### config.mk
export PLATFORM = ihp-sg13g2
export DESIGN_NAME = fifo_wr_arbiter
export DESIGN_NICKNAME = d
export VERILOG_FILES = /design/src/rtl/fifo_wr_arbiter.sv
export SDC_FILE = /design/constraint.sdc
export NUM_CORES = 1
export LEC_CHECK = 0
export BUFFER_PORTS_ARGS = -buffer_cell sg13g2_buf_2
export CAP_MARGIN = 10
export CORE_UTILIZATION = 49
export CTS_CLUSTER_SIZE = 6
export DETAILED_ROUTE_END_ITERATION = 10
export GPL_ROUTABILITY_DRIVEN = 0
export HOLD_SLACK_MARGIN = 0.15
export PLACE_DENSITY = 0.82
export SYNTH_ARGS = -nofsm -noshare
export SYNTH_HDL_FRONTEND = slang
export SYNTH_SLANG_ARGS = --single-unit
export TNS_END_PERCENT = 5
### constraint.sdc
create_clock -name clk -period 1.65 [get_ports clk]
set_input_delay 0.2475 -clock clk [delete_from_list [all_inputs] [get_ports clk]]
set_output_delay 0.2475 -clock clk [all_outputs]
set_load 0.01 [all_outputs]
### src/rtl/fifo_wr_arbiter.sv
// fifo_wr_arbiter: round-robin burst arbiter that multiplexes NUM_REQ writers onto one FIFO write port.
// A grant is held for up to BURST_MAX words; half-full admits only prio_mask requesters to new grants.
module fifo_wr_arbiter #(
    parameter int NUM_REQ    = 4,
    parameter int DATA_WIDTH = 8,
    parameter int BURST_MAX  = 4
) (
    input  logic                          clk,
    input  logic                          wrst_n,
    input  logic [NUM_REQ-1:0]            req_valid,
    input  logic [NUM_REQ*DATA_WIDTH-1:0] req_data,
    input  logic [NUM_REQ-1:0]            req_last,
    input  logic [NUM_REQ-1:0]            prio_mask,
    output logic [NUM_REQ-1:0]            req_ready,
    input  logic                          fifo_wfull,
    input  logic                          fifo_half_full,
    output logic                          write_enable,
    output logic [DATA_WIDTH-1:0]         data_write,
    output logic [$clog2(NUM_REQ)-1:0]    grant_id,
    output logic                          busy,
    output logic [15:0]                   stall_cnt
);
    localparam int GW = $clog2(NUM_REQ);

    typedef enum logic {IDLE, BURST} state_t;

    state_t          state_q, state_d;
    logic [GW-1:0]   grant_q, grant_d, last_q, last_d, pick;
    logic [3:0]      beat_q, beat_d;
    logic [15:0]     stall_q, stall_d;
    logic [NUM_REQ-1:0] elig;
    logic            found, own_valid, xfer, done;

    assign elig = req_valid & (fifo_half_full ? prio_mask : '1);

    // search starts one past the previous owner so every requester gets a turn
    always_comb begin
        pick  = last_q;
        found = 1'b0;
        for (int k = 1; k <= NUM_REQ; k++) begin
            if (!found && elig[(int'(last_q) + k) % NUM_REQ]) begin
                found = 1'b1;
                pick  = GW'((int'(last_q) + k) % NUM_REQ);
            end
        end
    end

    assign busy         = (state_q == BURST);
    assign own_valid    = req_valid[grant_q];
    assign xfer         = busy & own_valid & !fifo_wfull;
    assign write_enable = xfer;
    assign req_ready    = (busy && !fifo_wfull) ? (NUM_REQ'(1) << grant_q) : '0;
    assign data_write   = xfer ? req_data[grant_q*DATA_WIDTH +: DATA_WIDTH] : '0;
    assign grant_id     = grant_q;
    assign stall_cnt    = stall_q;

    // a full FIFO never ends a burst; only last, beat limit or owner withdrawal do
    assign done = (xfer & (req_last[grant_q] | (beat_q == 4'(BURST_MAX - 1))))
                | (busy & !own_valid & !fifo_wfull);

    always_comb begin
        state_d = state_q;
        grant_d = grant_q;
        last_d  = last_q;
        beat_d  = xfer ? beat_q + 4'd1 : beat_q;
        stall_d = (busy && fifo_wfull && own_valid && stall_q != 16'hFFFF) ? stall_q + 16'd1 : stall_q;
        if (state_q == IDLE) begin
            if (found) begin
                state_d = BURST;
                grant_d = pick;
                beat_d  = '0;
            end
        end else if (done) begin
            state_d = IDLE;
            last_d  = grant_q;
        end
    end

    always_ff @(posedge clk or negedge wrst_n) begin
        if (!wrst_n) begin
            state_q <= IDLE;
            grant_q <= '0;
            last_q  <= GW'(NUM_REQ - 1);
            beat_q  <= '0;
            stall_q <= '0;
        end else begin
            state_q <= state_d;
            grant_q <= grant_d;
            last_q  <= last_d;
            beat_q  <= beat_d;
            stall_q <= stall_d;
        end
    end
endmodule

### ihp-sg13g2_excerpts/config.mk
# From ihp-sg13g2/config.mk (excerpt)
# A value set with ?= is a default, which the design's own settings replace.
export DONT_USE_CELLS += \
sg13g2_lgcp_1 \
sg13g2_sighold \
sg13g2_slgcp_1 \
sg13g2_dfrbp_2
export IO_PLACER_V ?= Metal2
export IO_PLACER_H ?= Metal3
export CORE_MARGIN ?= 17.5
export PLACE_DENSITY ?= 0.65
export MIN_ROUTING_LAYER    ?= Metal2
export MAX_ROUTING_LAYER    ?= Metal5
### ihp-sg13g2_excerpts/tech.lef
# From ihp-sg13g2/lef/sg13g2_tech.lef (excerpt)
LAYER Metal2
  TYPE ROUTING ;
  DIRECTION VERTICAL ;
  PITCH 0.48 ;
  WIDTH 0.20 ;
END Metal2
LAYER Metal3
  TYPE ROUTING ;
  DIRECTION HORIZONTAL ;
  PITCH 0.42 ;
  WIDTH 0.20 ;
END Metal3
LAYER Metal4
  TYPE ROUTING ;
  DIRECTION VERTICAL ;
  PITCH 0.48 ;
  WIDTH 0.20 ;
END Metal4
LAYER Metal5
  TYPE ROUTING ;
  DIRECTION HORIZONTAL ;
  PITCH 0.42 ;
  WIDTH 0.20 ;
END Metal5
# From ihp-sg13g2/lef/sg13g2_stdcell.lef (excerpt)
SITE CoreSite
  CLASS CORE ;
  SIZE 0.48 BY 3.78 ;
END CoreSite
### ihp-sg13g2_excerpts/setRC.tcl
# From ihp-sg13g2/setRC.tcl (excerpt)
# Resistance in kohm and capacitance in pF, per um of wire. Final timing uses extracted values instead.
set_layer_rc -layer Metal2 -resistance 2.53519E-03 -capacitance 1.69121E-04
set_layer_rc -layer Metal3 -resistance 1.54329E-03 -capacitance 1.82832E-04
set_layer_rc -layer Metal4 -resistance 6.31424E-04 -capacitance 1.66454E-04
set_layer_rc -layer Metal5 -resistance 6.84051E-04 -capacitance 8.57431E-05
set_wire_rc -signal -resistance 2.07259E-03 -capacitance 1.73072E-04
set_wire_rc -clock -resistance 2.48603E-03 -capacitance 1.44812E-04
### ihp-sg13g2_excerpts/cells.lib
/* An excerpt, not the whole library; the values are those that the flow read. It holds, for a
   selection of cell families, the type with the most total area after synthesis of the first run.
   Some cells of the worst setup path after layout of the first run are included. Delay tables are
   given for some arcs of that path. Of an arc's conditions, only those that set its delay on the
   path are kept. The other tables are samples, cut to their first index points. Everything else is
   left out. */
/* ihp-sg13g2/lib/sg13g2_stdcell_typ_1p20V_25C.lib */
library (sg13g2_stdcell_typ_1p20V_25C) {
  delay_model : table_lookup;
  capacitive_load_unit (1,pf);
  leakage_power_unit : "1pW";
  time_unit : "1ns";
  voltage_unit : "1V";
  nom_temperature : 25;
  nom_voltage : 1.2;
  operating_conditions (sg13g2_stdcell_typ_1p20V_25C) {
    process : 1;
    temperature : 25;
    voltage : 1.2;
  }
  lu_table_template (TIMING_DELAY_7x7ds1) {
    variable_1 : input_net_transition;
    variable_2 : total_output_net_capacitance;
  }
  power_lut_template (passive_POWER_7x1ds1) {
    variable_1 : input_transition_time;
  }
  cell (sg13g2_and2_1) {
    area : 9.072;
    cell_leakage_power : 137.61;
    pin (X) {
      direction : "output";
      function : "(A*B)";
    }
    pin (A) {
      direction : "input";
      capacitance : 0.00254256;
      rise_capacitance : 0.00254437;
      fall_capacitance : 0.00254074;
    }
    pin (B) {
      direction : "input";
      capacitance : 0.00253612;
      rise_capacitance : 0.0025895;
      fall_capacitance : 0.00248274;
    }
  }
  cell (sg13g2_buf_1) {
    area : 7.2576;
    pin (X) {
      direction : "output";
      function : "A";
      timing () {
        related_pin : "A";
        timing_sense : positive_unate;
        timing_type : combinational;
        cell_rise (TIMING_DELAY_7x7ds1) {
          index_1 ("0.0186, 0.0966, 0.174, 0.3294, 0.6408, 1.263, 2.5074");
          index_2 ("0.001, 0.0234, 0.039, 0.0648, 0.108, 0.18, 0.3");
          values ( \
            "0.0497009, 0.115315, 0.158891, 0.230819, 0.350969, 0.551218, 0.884669", \
            "0.0829743, 0.149228, 0.192875, 0.26469, 0.385024, 0.585176, 0.91895", \
            "0.103788, 0.170779, 0.214343, 0.286279, 0.406452, 0.606907, 0.940268", \
            "0.132908, 0.202704, 0.246186, 0.317797, 0.437829, 0.63809, 0.971759", \
            "0.172056, 0.249008, 0.292117, 0.363637, 0.483223, 0.683356, 1.01661", \
            "0.224761, 0.315172, 0.358203, 0.429152, 0.5489, 0.747993, 1.08054", \
            "0.295565, 0.406667, 0.45348, 0.525325, 0.64542, 0.845755, 1.1786" \
          );
        }
      }
    }
    pin (A) {
      direction : "input";
      capacitance : 0.00226339;
      rise_capacitance : 0.00229273;
      fall_capacitance : 0.00223405;
    }
  }
  cell (sg13g2_dfrbpq_1) {
    area : 48.9888;
    cell_leakage_power : 510.516;
    pin (Q) {
      direction : "output";
      function : "IQ";
      timing () {
        related_pin : "CLK";
        timing_sense : non_unate;
        timing_type : rising_edge;
        cell_rise (TIMING_DELAY_7x7ds1) {
          index_1 ("0.0186, 0.0966, 0.174, 0.3294, 0.6408, 1.263, 2.5074");
          index_2 ("0.001, 0.0234, 0.039, 0.0648, 0.108, 0.18, 0.3");
          values ( \
            "0.156312, 0.221556, 0.264872, 0.336742, 0.456284, 0.655461, 0.98727", \
            "0.193883, 0.259702, 0.303134, 0.374646, 0.494267, 0.693571, 1.02603", \
            "0.219552, 0.28525, 0.328671, 0.400172, 0.519756, 0.718981, 1.05283", \
            "0.258003, 0.323679, 0.367198, 0.438686, 0.558207, 0.75734, 1.0894", \
            "0.313349, 0.378983, 0.422406, 0.494019, 0.613563, 0.812697, 1.14462", \
            "0.389671, 0.455303, 0.498808, 0.570266, 0.689911, 0.889149, 1.22102", \
            "0.492522, 0.55849, 0.601935, 0.673454, 0.793027, 0.992345, 1.32417" \
          );
        }
      }
    }
    pin (CLK) {
      direction : "input";
      capacitance : 0.00276968;
      rise_capacitance : 0.00296935;
      fall_capacitance : 0.00253673;
      internal_power () {
        rise_power (passive_POWER_7x1ds1) {
          index_1 ("0.0186, 0.0966");
          values ( \
            "0.0110468, 0.0106605" \
          );
        }
      }
    }
    pin (D) {
      direction : "input";
      capacitance : 0.00141962;
      rise_capacitance : 0.00140953;
      fall_capacitance : 0.00142972;
    }
    pin (RESET_B) {
      direction : "input";
      capacitance : 0.00508666;
      rise_capacitance : 0.00509659;
      fall_capacitance : 0.00507838;
    }
    ff (IQ,IQN) {
      clear : "RESET_B'";
      clocked_on : "CLK";
      next_state : "D";
    }
  }
  cell (sg13g2_mux4_1) {
    area : 38.1024;
    cell_leakage_power : 464.975;
    pin (X) {
      direction : "output";
      function : "(A0*(!S0*!S1))+(A1*(S0*!S1))+(A2*(!S0*S1))+(A3*(S0*S1))";
      timing () {
        related_pin : "S0";
        timing_sense : negative_unate;
        timing_type : combinational;
        when : "(A2 * !A3 * S1)";
        cell_fall (TIMING_DELAY_7x7ds1) {
          index_1 ("0.0186, 0.0966, 0.174, 0.3294, 0.6408, 1.263, 2.5074");
          index_2 ("0.001, 0.0234, 0.039, 0.0648, 0.108, 0.18, 0.3");
          values ( \
            "0.194835, 0.275779, 0.316005, 0.376246, 0.473544, 0.633285, 0.898353", \
            "0.234428, 0.315231, 0.355565, 0.416041, 0.513167, 0.672991, 0.938279", \
            "0.259685, 0.3404, 0.380296, 0.440952, 0.538142, 0.697789, 0.963171", \
            "0.296848, 0.377372, 0.417106, 0.477745, 0.574825, 0.734406, 0.999884", \
            "0.352369, 0.433161, 0.472763, 0.533236, 0.630368, 0.789764, 1.05485", \
            "0.432988, 0.514317, 0.554269, 0.61458, 0.711835, 0.871289, 1.13639", \
            "0.545097, 0.628162, 0.66899, 0.729649, 0.827378, 0.987331, 1.25271" \
          );
        }
      }
    }
    pin (A0) {
      direction : "input";
      capacitance : 0.0027824;
      rise_capacitance : 0.00282588;
      fall_capacitance : 0.00273892;
    }
    pin (A1) {
      direction : "input";
      capacitance : 0.00275974;
      rise_capacitance : 0.00280055;
      fall_capacitance : 0.00271894;
    }
    pin (A2) {
      direction : "input";
      capacitance : 0.00278105;
      rise_capacitance : 0.0028228;
      fall_capacitance : 0.0027393;
    }
    pin (A3) {
      direction : "input";
      capacitance : 0.00284281;
      rise_capacitance : 0.00288339;
      fall_capacitance : 0.00280222;
    }
    pin (S0) {
      direction : "input";
      capacitance : 0.00824878;
      rise_capacitance : 0.00983066;
      fall_capacitance : 0.0066669;
    }
    pin (S1) {
      direction : "input";
      capacitance : 0.00501805;
      rise_capacitance : 0.0050733;
      fall_capacitance : 0.0049628;
    }
  }
  cell (sg13g2_xor2_1) {
    area : 14.5152;
    cell_leakage_power : 184.817;
    pin (X) {
      direction : "output";
      function : "(A^B)";
    }
    pin (A) {
      direction : "input";
      capacitance : 0.00574527;
      rise_capacitance : 0.00581365;
      fall_capacitance : 0.00567688;
    }
    pin (B) {
      direction : "input";
      capacitance : 0.00513561;
      rise_capacitance : 0.00521677;
      fall_capacitance : 0.00505445;
    }
  }
}
---- After elaboration in Yosys (flattened, before gate mapping) ----
Cells that the tools add are included.
W data, S select, Z words.
operators by class
  add/subtract/negate cells ............... 6
  $lt $le $gt $ge ......................... 5
  eq/ne operators ......................... 2
  shift-type cells ........................ 2
  muxes and demuxes ....................... 33
  bitwise logic cells ..................... 13
  reductions and logical operators ........ 18
operator list
  operator                 number
  $shiftx A32 B6 Y8        1
  $mux W4                  5
  $mux W1                  17
  $add A16 B1 Y16 const B  1
  $lt A3 B4 Y1 const B     4
  $ne A16 B16 Y1 const B   1
  $bmux W1 S2              6
  $mux W2                  4
  $mux W8                  1
  $reduce_or A2 Y1         4
  $logic_and A1 B1 Y1      7
  $and A1 B1 Y1            5
  $logic_not A1 Y1         5
  $add A2 B1 Y2 const B    2
  $add A2 B2 Y2 const B    2
  $add A4 B1 Y4 const B    1
  $and A1 B1 Y1 const A    4
  $and A4 B4 Y4            1
  $eq A4 B2 Y1 const B     1
  $reduce_and A2 Y1        2
  $shl A1 B2 Y4 const A    1
  $lt A2 B3 Y1 const B     1
  $or A1 B1 Y1             2
  $not A1 Y1               1
word-level totals
  register bits after elaboration ......... 25
  input port bits ......................... 48
  output and inout bits ................... 32

---- Longest topological paths before layout ----
Gate-level depths: netlist of the first run.
  depth in word-level cells ............... 18
  mapped depth ............................ 8
  mapped depth without buffers ............ 5

---- Worst setup path after synthesis of the first run ----
OpenSTA, ideal clock, no wires.
  kind .................................... reg2reg
  start ................................... reg grant_q[0], in the netlist grant_id[0]
  end ..................................... reg stall_q[14], in the netlist stall_cnt[14]
  setup time .............................. 122 ps
  data arrival time ....................... 1,178 ps
  slack ................................... 350 ps
  cell stages (with the launch flop) ...... 8
  clock period less this slack ............ 1,300 ps
  cells stage by stage .................... dfrbpq_1 buf_8 mux4_1 and3_1 buf_8 nand4_1 nor3_2 mux2_1
between the ends
  word-level cells in the longest chain between the ends .. 4
RTL lines
  element                           RTL line  RTL
  from (decl)                       28        logic [GW-1:0] grant_q, grant_d, last_q, last_d, pick;
  from (signal assigned)            88        grant_q <= grant_d;
  $bmux W1 S2                       49        assign own_valid = req_valid[grant_q];
  $mux W1 (implied by the code)     49
  $logic_and A1 B1 Y1 (2 in a row)  66        stall_d = (busy && fifo_wfull && own_valid && stall_q != 16'hFFFF) ? stall_q + 16'd1 : stall_q;
  to (signal assigned)              91        stall_q <= stall_d;
  to (decl)                         30        logic [15:0] stall_q, stall_d;
No other way between the ends. The select of a mux whose other input is x is not followed.
A chain may end at the register's enable or synchronous reset.

---- Final worst setup path of the first run ----
  start ................................... reg grant_q[1], in the netlist grant_id[1]
  end ..................................... out data_write[7]
between the ends
  word-level cells in the longest chain between the ends .. 5
  elaborated cells on any way between the ends .. 6
RTL lines
  element                                                                    RTL line  RTL
  parallel branches: the longest is 4 deep, another holds $shiftx A32 B6 Y8  --
  $mux W8 *                                                                  53        assign data_write = xfer ? req_data[grant_q*DATA_WIDTH +: DATA_WIDTH] : '0;
  to (decl)                                                                  18        output logic [DATA_WIDTH-1:0] data_write,
Mark *: on every way between the ends. The select of a mux whose other input is x is not followed.

---- Use of the excerpt's cells after synthesis of the first run ----
instances and area
  cell type         number  total area (um2)
  dfrbpq_1          25      1,224.7
  mux4_1            10      381.0
  xor2_1            7       101.6
  and2_1            11      99.8
  buf_1             4       29.0
  other types (23)  101     1,050.4
  total             158     2,886.6

---- Slew, load and delay along the final worst setup path of the first run ----
Extracted parasitics: loads include the wires, and delays are computed at the effective capacitance, not at the whole load.
start of the path
  kind .................................... reg2out
  clock arrival at the launching flip-flop .. 0.1916 ns
arcs
  cell type  pins    transitions  wire delay to the input (ns)  input transition (ns)  fanout  load capacitance (pF)  cell delay (ns)
  dfrbpq_1   CLK->Q  rise->rise   0.0000                        0.0452                 8       0.0387                 0.2768
  buf_1      A->X    rise->rise   0.0004                        0.1617                 5       0.0455                 0.2286
  buf_2      A->X    rise->rise   0.0003                        0.1904                 5       0.0427                 0.1879
  mux4_1     S0->X   rise->fall   0.0004                        0.0981                 1       0.0037                 0.2448
  and2_1     B->X    fall->fall   0.0000                        0.0418                 1       0.0031                 0.0775
  buf_2      A->X    fall->fall   0.0000                        0.0231                 1       0.0133                 0.0796
at the end point
  data arrival time ....................... 1.2881 ns
  required time ........................... 1.4025 ns
  slack ................................... 0.1144 ns

==> flow_summary.toml, run 1 <==
[run_status]
status = "completed"

[synth]
ys_seq_elements = 25
synth_area_sq_um = 2890
synth-seq-area-share_pct = 42.4
yosysTopAreaCell = "dfrbpq_1"
synth_top_area_share_pct = 42.4
synthTopCellsByArea = "dfrbpq_1, mux4_1, xor2_1, and2_1, nor2_1"
synth_nets = 206
ys_types = 28
ys_warn_count = 1
synth_most_common_cell = "dfrbpq_1"
yosys_most_used_dff = "dfrbpq_1"
avgSynthCellArea_sq_um = 18.3
synth_common_cells = "dfrbpq_1, nor2_1, and2_1, nand2_1, mux4_1"
synth_cells = 158

[clock_tree]
cts_buffer_depth = 2
cts.sinks = 25
cts_setup_buffers = 0
clk_pin_slew_ns = 0.05
cts_inserted_buffers = 5
insertion_delay_ns = 0.19
cts_root_buffer = "buf_4"
htree_levels = 2
ctsHoldBuffers = 0
cts_tree = "done"
cts_resized = 0

[job]
drv_cap = 0

[global_routing]
first_global_vias = 1377
grtUsagemetal2_pct = 19.4
grt_use_total_pct = 6.86
grt_pass1_wl_mm = 9.45
grt_use_metal3_pct = 9.31
grt_start_max_net_pins = 9
busiest_layer = "Metal2"
overflow = 0
antenna_found_initial = 0
metal4_usage_pct = 0

[setup_path]
reg2reg_depth = 5
cp.arrival_ns = 1.29
r2r_end = "stall_cnt[14]$_DFFE_PN0P_"
path_max_fanout = 8
start_kind = "register"
worstSetupPathType = "register to output pin"
crit_start = "grant_id[1]$_DFFE_PN0P_"
crit_path_end = "data_write[7]"
rrSetupSlack_ns = 0.33
r2r_start = "grant_id[1]$_DFFE_PN0P_"
crit_path_end_kind = "output pin"
cp.required_ns = 1.40

[drt]
post-route-drc-count = 0
first_pass_iters = 4
ant_nets = 0
drt-vias-per-instance = 5.55
vias = 1366
wl_per_cell_um = 25.1
drt_iter0_drc = 60
drt_wl_total_mm = 6.18

[layout]
nets = 293
diodes = 0
seq_area_sq_um = 1220
fillers = 274
drive_gt1_share_pct = 35.0
syn2layout_area_growth_pct = 27.0
multiInputGateArea_sq_um = 1550

[floorplan]
die_h_um = 112
initial_core_util_pct = 52.7
tap_cells = 0
rows = 19
die_area_sq_um = 12500
io-pin-count = 80
core_area_sq_um = 5480
fp.dieW_um = 112

[sta]
skew_ns = 0.00198
max_freq_mhz = 651
setup_viol = 0
worst_pin_slew_ns = 0.299
period_minus_slack_ns = 1.54
setup_slack_ns = 0.114
finalCritPeriodShare_pct = 93.1
tns_ns = 0
drv_fanout = 0
grt_setup_unrepaired = "false"
slew_violations = 0
maxSlewHeadroom_pct = 88.1
hold_viol = 0

[hold_path]
holdCritPathClass = "input pin to asynchronous set/reset pin"

[place]
pre_cts_slack_ns = 0.218
port_buffers = 79
dp.final_hpwl_mm = 5.18

[power_and_ir_drop]
p_per_area_nw_per_um2 = 587
peakVddDrop_v = 0.00231
p_leak_nw = 137
critical path: stages (launching register included):
cell and delay, ns:
dfrbpq_1 0.28, buf_1 0.23, buf_2 0.19, mux4_1 0.24, and2_1 0.08, buf_2 0.08
per-layer routing:
layer   share of wire, %  wire length [um]
Metal5                 0                 0
Metal2                62              3840
Metal3                36              2250
Metal4               1.4                89
registers in the layout (all words and copies together) (netlist names):
register / count
busy: 1
beat_q: 4
last_q: 2
grant_id: 2
stall_cnt: 16
report_power, final:
group / total [mW] / internal, mW / switching [mW]
Combinational: 0.801 / 0.472 / 0.329
Sequential: 1.10 / 1.00 / 0.101
Clock: 0.246 / 0.117 / 0.129
Total: 2.15 / 1.59 / 0.558
worst min path at each step:
stage	from	endpoint	slack [ns]
after floorplan	stall_cnt[3]$_DFFE_PN0P_	stall_cnt[3]$_DFFE_PN0P_	0.29
after global placement	stall_cnt[3]$_DFFE_PN0P_	stall_cnt[3]$_DFFE_PN0P_	0.28
after detailed placement	stall_cnt[3]$_DFFE_PN0P_	stall_cnt[3]$_DFFE_PN0P_	0.28
after CTS	wrst_n	last_q[1]$_DFFE_PN1P_	0.29
after global routing	wrst_n	last_q[1]$_DFFE_PN1P_	0.29
final	wrst_n	last_q[1]$_DFFE_PN1P_	0.29
cells in the final DEF (no fill, tap or decap), types with 2 or more instances in the layout:
cell type  count
o21ai_1        6
nand2_1       11
nand2b_1       7
nand4_1        5
buf_2         80
mux4_1        10
buf_4          5
a22oi_1        3
a21o_1         3
mux2_1         4
nor2b_1        6
inv_1          7
and3_1         6
buf_1          8
and2_1        11
a21oi_1        8
nor3_1         2
and4_1         6
xor2_1         7
dfrbpq_1      25
nor2_1        13
nand3_1        3
xnor2_1        5
through the flow:
step / hold slack (ns) / total power [mW] / cells / cell area [sq um] / utilization [%]
6_report: 0.293 / 2.15 / 246 / 3670 / 66.9
5_1_grt: 0.291 / 2.27 / 246 / 3670 / 66.9
4_1_cts: 0.292 / 2.17 / 246 / 3670 / 66.9
3_5_place_dp: 0.280 / 1.93 / 238 / 3580 / 65.2
3_3_place_gp: 0.275 / 1.91 / 238 / 3580 / 65.2
2_1_floorplan: 0.290 / 1.69 / 158 / 2890 / -
layout make-up:
type | instances | share of cell area, %
Multi-Input combinational cell | 121 | 42.2
Timing Repair Buffer | 88 | 21.4
Clock buffer | 5 | 1.98
Inverter | 4 | 0.594
Sequential cell | 25 | 33.4
Clock inverter | 3 | 0.446
kinds of logic (layout without fill, tap and decap cells):
family | count (synthesis) | count (layout) | synth area share, %
DFF | 25 | 25 | 42.4
buffers and inverters | 12 | 100 | 4.02
AOI/OAI and AO/OA | 21 | 21 | 7.35
and+or+nand+nor | 74 | 74 | 24.5
xor gates and xnor gates | 12 | 12 | 6.03
muxes | 14 | 14 | 15.7
(Power assumes the default switching activity.)
==> inputs of run 2 (changes only) <==
CORE_UTILIZATION = 53   (was 49)
PLACE_DENSITY = 0.88   (was 0.82)
clock period = 1.8 ns   (was 1.65 ns; I/O delays follow)
==> run 2 against run 1 <==
Against the previous run: highest routed layer unchanged; critical endpoint is now data_write[6]; final cell count unchanged; clock skew barely moved; setup slack improved by 0.20 ns; final area barely moved; critical path depth is the same.
==> flow_summary.toml, run 2 (synthesis gave the netlist of run 1 again) <==
[run_status]
status = "completed"

[sta]
skew_ns = 0.00190
drv_fanout = 0
worst_pin_slew_ns = 0.319
max_freq_mhz = 672
hold_viol = 0
setup_viol = 0
hold-worst-slack_ns = 0.291
grt_setup_unrepaired = "false"
maxSlewHeadroom_pct = 87.3
period_minus_slack_ns = 1.49
finalCritPeriodShare_pct = 82.7
setup_slack_ns = 0.312
slew_violations = 0
tns_ns = 0

[hold_path]
holdCritPathClass = "register to register"
hp-start = "stall_cnt[3]$_DFFE_PN0P_"
holdPathEnd = "stall_cnt[3]$_DFFE_PN0P_"
hold_depth = 1

[power_and_ir_drop]
p_int_mw = 1.46
pwr-share-seq_pct = 51.7
finalPower_mw = 1.97
peakVddDrop_v = 0.00397
p_sw_mw = 0.514
swShare_pct = 26.0
power_frac_clock_pct = 11.3
share_comb_of_total_power_pct = 37.0
p_per_area_nw_per_um2 = 538
p_leak_nw = 122

[layout]
finalInstanceArea_sq_um = 3660
largest_reg_flops = 16
fin_util_pct = 69.5
fillers = 264
layout.cells.most_common = "buf_2"
multiInputGateArea_sq_um = 1550
drive_gt1_share_pct = 34.6
final_cell_mix = "buf_2, dfrbpq_1, nor2_1"
final_cells = 246
seq_area_sq_um = 1220
syn2layout_area_growth_pct = 26.9
diodes = 0
nets = 293

[drt]
ant_nets = 0
drt-metal2-wl_mm = 3.98
metal4_length_um = 186
drt_iter0_drc = 68
wl_metal3_mm = 2.21
first_pass_iters = 4
post-route-drc-count = 0
drt_wl_total_mm = 6.38
vias = 1442
drt-vias-per-instance = 5.86
wl_per_cell_um = 25.9

[setup_path]
r2r_end = "stall_cnt[14]$_DFFE_PN0P_"
path_max_fanout = 8
path_cells = "mux4_1 > and2_1 > buf_1 > and2_1 > buf_2"
worst-path-buf-inv = 2
reg2reg_depth = 5
rrSetupSlack_ns = 0.39
crit_path_end_kind = "output pin"
crit_top_cell = "and2_1"
r2r_start = "grant_id[0]$_DFFE_PN0P_"
worstSetupPathType = "register to output pin"
cp.arrival_ns = 1.22
path_delay_family = "simple AND/OR/NAND/NOR gates"
slowest_stage = "dfrbpq_1"
start_kind = "register"
cp.required_ns = 1.53
slowest_delay_ns = 0.24

[clock_tree]
cts_inserted_buffers = 5
cts_buffer_depth = 2
cts.sinks = 25
ctsHoldBuffers = 0
insertion_delay_ns = 0.19
cts_setup_buffers = 0
htree_levels = 2
cts_resized = 0
clk_pin_slew_ns = 0.04
cts_tree = "done"
cts_root_buffer = "buf_4"

[place]
pre_cts_slack_ns = 0.327
postPlaceCellArea_sq_um = 3570
place_inst = 238
port_buffers = 79
dp.final_hpwl_mm = 5.30

[global_routing]
grt_use_total_pct = 7.61
grt_start_max_net_pins = 9
overflow = 0
first_global_vias = 1529
antenna_found_initial = 0
grt_pass1_wl_mm = 10.1

[floorplan]
core_area_sq_um = 5270
die_h_um = 109
initial_core_util_pct = 54.7
die_area_sq_um = 11800
fp.dieW_um = 109
tap_cells = 0
rows = 19
io-pin-count = 80

[job]
drv_cap = 0
==> run 2: cell count changes in the layout (fill, tap and decap cells not counted) <==
cell and change:
buf_1 +1, buf_2 -1
==> run 2: worst max-delay path by stage <==
stage                            start                        end  cells past startpoint
5_1_grt        grant_id[0]$_DFFE_PN0P_              data_write[6]                      5
3_5_place_dp              req_valid[3]  stall_cnt[14]$_DFFE_PN0P_                      6
6_report       grant_id[0]$_DFFE_PN0P_              data_write[6]                      5
2_1_floorplan  grant_id[0]$_DFFE_PN0P_  stall_cnt[14]$_DFFE_PN0P_                      7
4_1_cts        grant_id[0]$_DFFE_PN0P_              data_write[2]                      5
3_3_place_gp              req_valid[3]  stall_cnt[14]$_DFFE_PN0P_                      6
==> run 2: layout make-up <==
class | instances | share of cell area (%)
timing repair buffer | 88 | 21.3
clock buffer | 5 | 1.98
inverter | 4 | 0.594
clock inverter | 3 | 0.446
sequential | 25 | 33.4
multi-input combinational | 121 | 42.2
==> run 2: worst register-to-register path, stage by stage (launching register included) <==
cell,delay (ns)
dfrbpq_1,0.24
mux4_1,0.24
and3_1,0.22
nand4_1,0.27
nor3_2,0.15
mux2_1,0.19
==> run 2: layer usage <==
layer	part of all wire, %	track usage, %	vias to the layer above
Metal3	35	9.37	31
Metal4	2.9	0.323	0
Metal2	62	22.7	638
Metal1	-	-	773
Metal5	0	0	-
==> run 2: power groups by stage <==
| stage | Sequential [mW] | Combinational (mW) | Clock, mW |
|---|---|---|---|
| finish | 1.02 | 0.730 | 0.223 |
| global route | 1.04 | 0.784 | 0.252 |
| CTS | 1.02 | 0.732 | 0.230 |
| detailed placement | 1.03 | 0.731 | 0 |
| global placement | 1.03 | 0.717 | 0 |
| floorplan | 1.01 | 0.544 | 0 |
==> inputs of run 3 (changes only) <==
CORE_UTILIZATION = 44   (was 53)
PLACE_DENSITY = 0.77   (was 0.88)
clock period = 1.3 ns   (was 1.8 ns; I/O delays follow)
==> run 3 against run 2 <==
Against the previous run: via count is 3.2% higher; global-route usage is 0.60 points lower; register-to-register slack worse by 0.32 ns; final cell count is 5.7% higher; total power is 44% higher; final area is 4.0% higher; combinational power is 58% higher; first-iteration DRC count is 69% higher; die area is 14% higher; clock skew is 0.0018 ns higher; critical endpoint is now data_write[4]; largest cell class unchanged.
==> flow_summary.toml, run 3 (synthesis gave the netlist of run 1 again) <==
[drt]
drt_wl_total_mm = 6.97
wl_metal3_mm = 2.22
first_pass_iters = 4
drt_iter0_drc = 115
vias = 1488
wl_per_cell_um = 26.8
metal4_length_um = 168
ant_nets = 0
drt-metal2-wl_mm = 4.58
drt-vias-per-instance = 5.72
post-route-drc-count = 0

[layout]
final_cell_mix = "buf_2, dfrbpq_1, buf_1"
seq_area_sq_um = 1230
drive_gt1_share_pct = 36.2
nets = 307
fillers = 355
multiInputGateArea_sq_um = 1550
largest_reg_flops = 16
diodes = 0
syn2layout_area_growth_pct = 32.0
layout.cells.most_common = "buf_2"

[floorplan]
rows = 21
initial_core_util_pct = 45.1
die_h_um = 116
core_area_sq_um = 6400
tap_cells = 0
die_area_sq_um = 13500
fp.dieW_um = 116
io-pin-count = 80

[setup_path]
path_max_fanout = 8
worstSetupPathType = "register to output pin"
rrSetupSlack_ns = 0.07
crit_path_end_kind = "output pin"
crit_path_end = "data_write[4]"
cp.required_ns = 1.11
reg2reg_depth = 5
cp.arrival_ns = 1.03
r2r_end = "stall_cnt[14]$_DFFE_PN0P_"
slowest_stage = "mux4_1"
start_kind = "register"
crit_start = "grant_id[1]$_DFFE_PN0P_"
r2r_start = "stall_cnt[3]$_DFFE_PN0P_"
slowest_delay_ns = 0.23
path_cells = "buf_4 > buf_8 > mux4_1 > and2_1 > buf_2"

[job]
drv_cap = 0

[sta]
max_freq_mhz = 815
period_minus_slack_ns = 1.23
worst_pin_slew_ns = 0.314
hold_viol = 0
skew_ns = 0.00373
setup_viol = 0
slew_violations = 0
maxSlewHeadroom_pct = 87.5
finalCritPeriodShare_pct = 94.4
drv_fanout = 0
hold-worst-slack_ns = 0.215
grt_setup_unrepaired = "true"
setup_slack_ns = 0.0724

[clock_tree]
cts_buffer_depth = 2
cts_inserted_buffers = 5
clk_pin_slew_ns = 0.05
cts_root_buffer = "buf_4"
ctsHoldBuffers = 0
cts.sinks = 25
cts_tree = "done"
insertion_delay_ns = 0.19
htree_levels = 2

[power_and_ir_drop]
p_leak_nw = 184
p_int_mw = 2.09
swShare_pct = 26.3
pwr-share-seq_pct = 48.2
power_frac_clock_pct = 11.1
p_sw_mw = 0.745
p_per_area_nw_per_um2 = 745
peakVddDrop_v = 0.0518
share_comb_of_total_power_pct = 40.7

[hold_path]
holdCritPathClass = "input pin to asynchronous set/reset pin"

[global_routing]
overflow = 0
grt_pass1_wl_mm = 10.4
grt_start_max_net_pins = 9
grt_use_total_pct = 7.02
first_global_vias = 1481
antenna_found_initial = 0

[place]
dp.final_hpwl_mm = 5.87
pre_cts_slack_ns = 0.0561
port_buffers = 79

[run_status]
status = "completed"
run 3: changes by cell type in the layout (fill, tap and decap cells not counted), sizes merged:
cell,before,now
buf,93,107
run 3: cell type report:
class	instances	area share, %
multi-input cells	121	40.6
clock buffers	5	1.90
repair buffers	102	24.3
flip-flops and latches	25	32.2
inverters	4	0.571
clock inverters	3	0.429
run 3: through the flow:
stage,cells,setup TNS [ns],cell area [sq um],power [mW],utilization (%)
2_1_floorplan,158,0,2890,2.15,-
3_3_place_gp,248,0,3660,2.46,57.1
3_5_place_dp,248,0,3660,2.49,57.1
4_1_cts,256,0,3770,2.83,58.8
5_1_grt,260,-0.0111,3810,2.98,59.5
6_report,260,0,3810,2.84,59.5
run 3: critical path: cells and delay by family (launching register included):
| kind | cells | cell delay, ns |
|---|---|---|
| simple gates | 1 | 0.08 |
| buf+inv | 3 | 0.32 |
| flops | 1 | 0.20 |
| mux | 1 | 0.23 |
run 3: repair_timing:
item / CTS / global route
endpoints found under the setup margin: 7 / 15
endpoints found under the hold margin: 0 / 0
setup buffers: 0 / 4
pin swaps: 0 / 2
resized for setup: 5 / 4
run 3: per-layer routing:
metal   track usage (%)  share of wire, %  vias to the layer above
Metal5                0                 0                        -
Metal4                0               2.4                        0
Metal3             7.96                32                       28
Metal2             22.1                66                      661
Metal1                -                 -                      799
run 3: worst min-delay path by stage:
stage	to	from	slack, ns
detailed placement	stall_cnt[3]$_DFFE_PN0P_	stall_cnt[3]$_DFFE_PN0P_	0.28
floorplan	beat_q[0]$_DFF_PN0_	wrst_n	0.29
global placement	stall_cnt[3]$_DFFE_PN0P_	stall_cnt[3]$_DFFE_PN0P_	0.28
global route	stall_cnt[14]$_DFFE_PN0P_	wrst_n	0.21
CTS	stall_cnt[14]$_DFFE_PN0P_	wrst_n	0.21
finish	stall_cnt[14]$_DFFE_PN0P_	wrst_n	0.21
run 3: power by group through the flow:
stage                     Sequential [mW]  Clock, mW  Combinational, mW
after floorplan                      1.39          0              0.753
after global placement               1.38          0               1.08
after detailed placement             1.38          0               1.11
after CTS                            1.37      0.319               1.14
after global routing                 1.39      0.348               1.24
final                                1.37      0.315               1.15
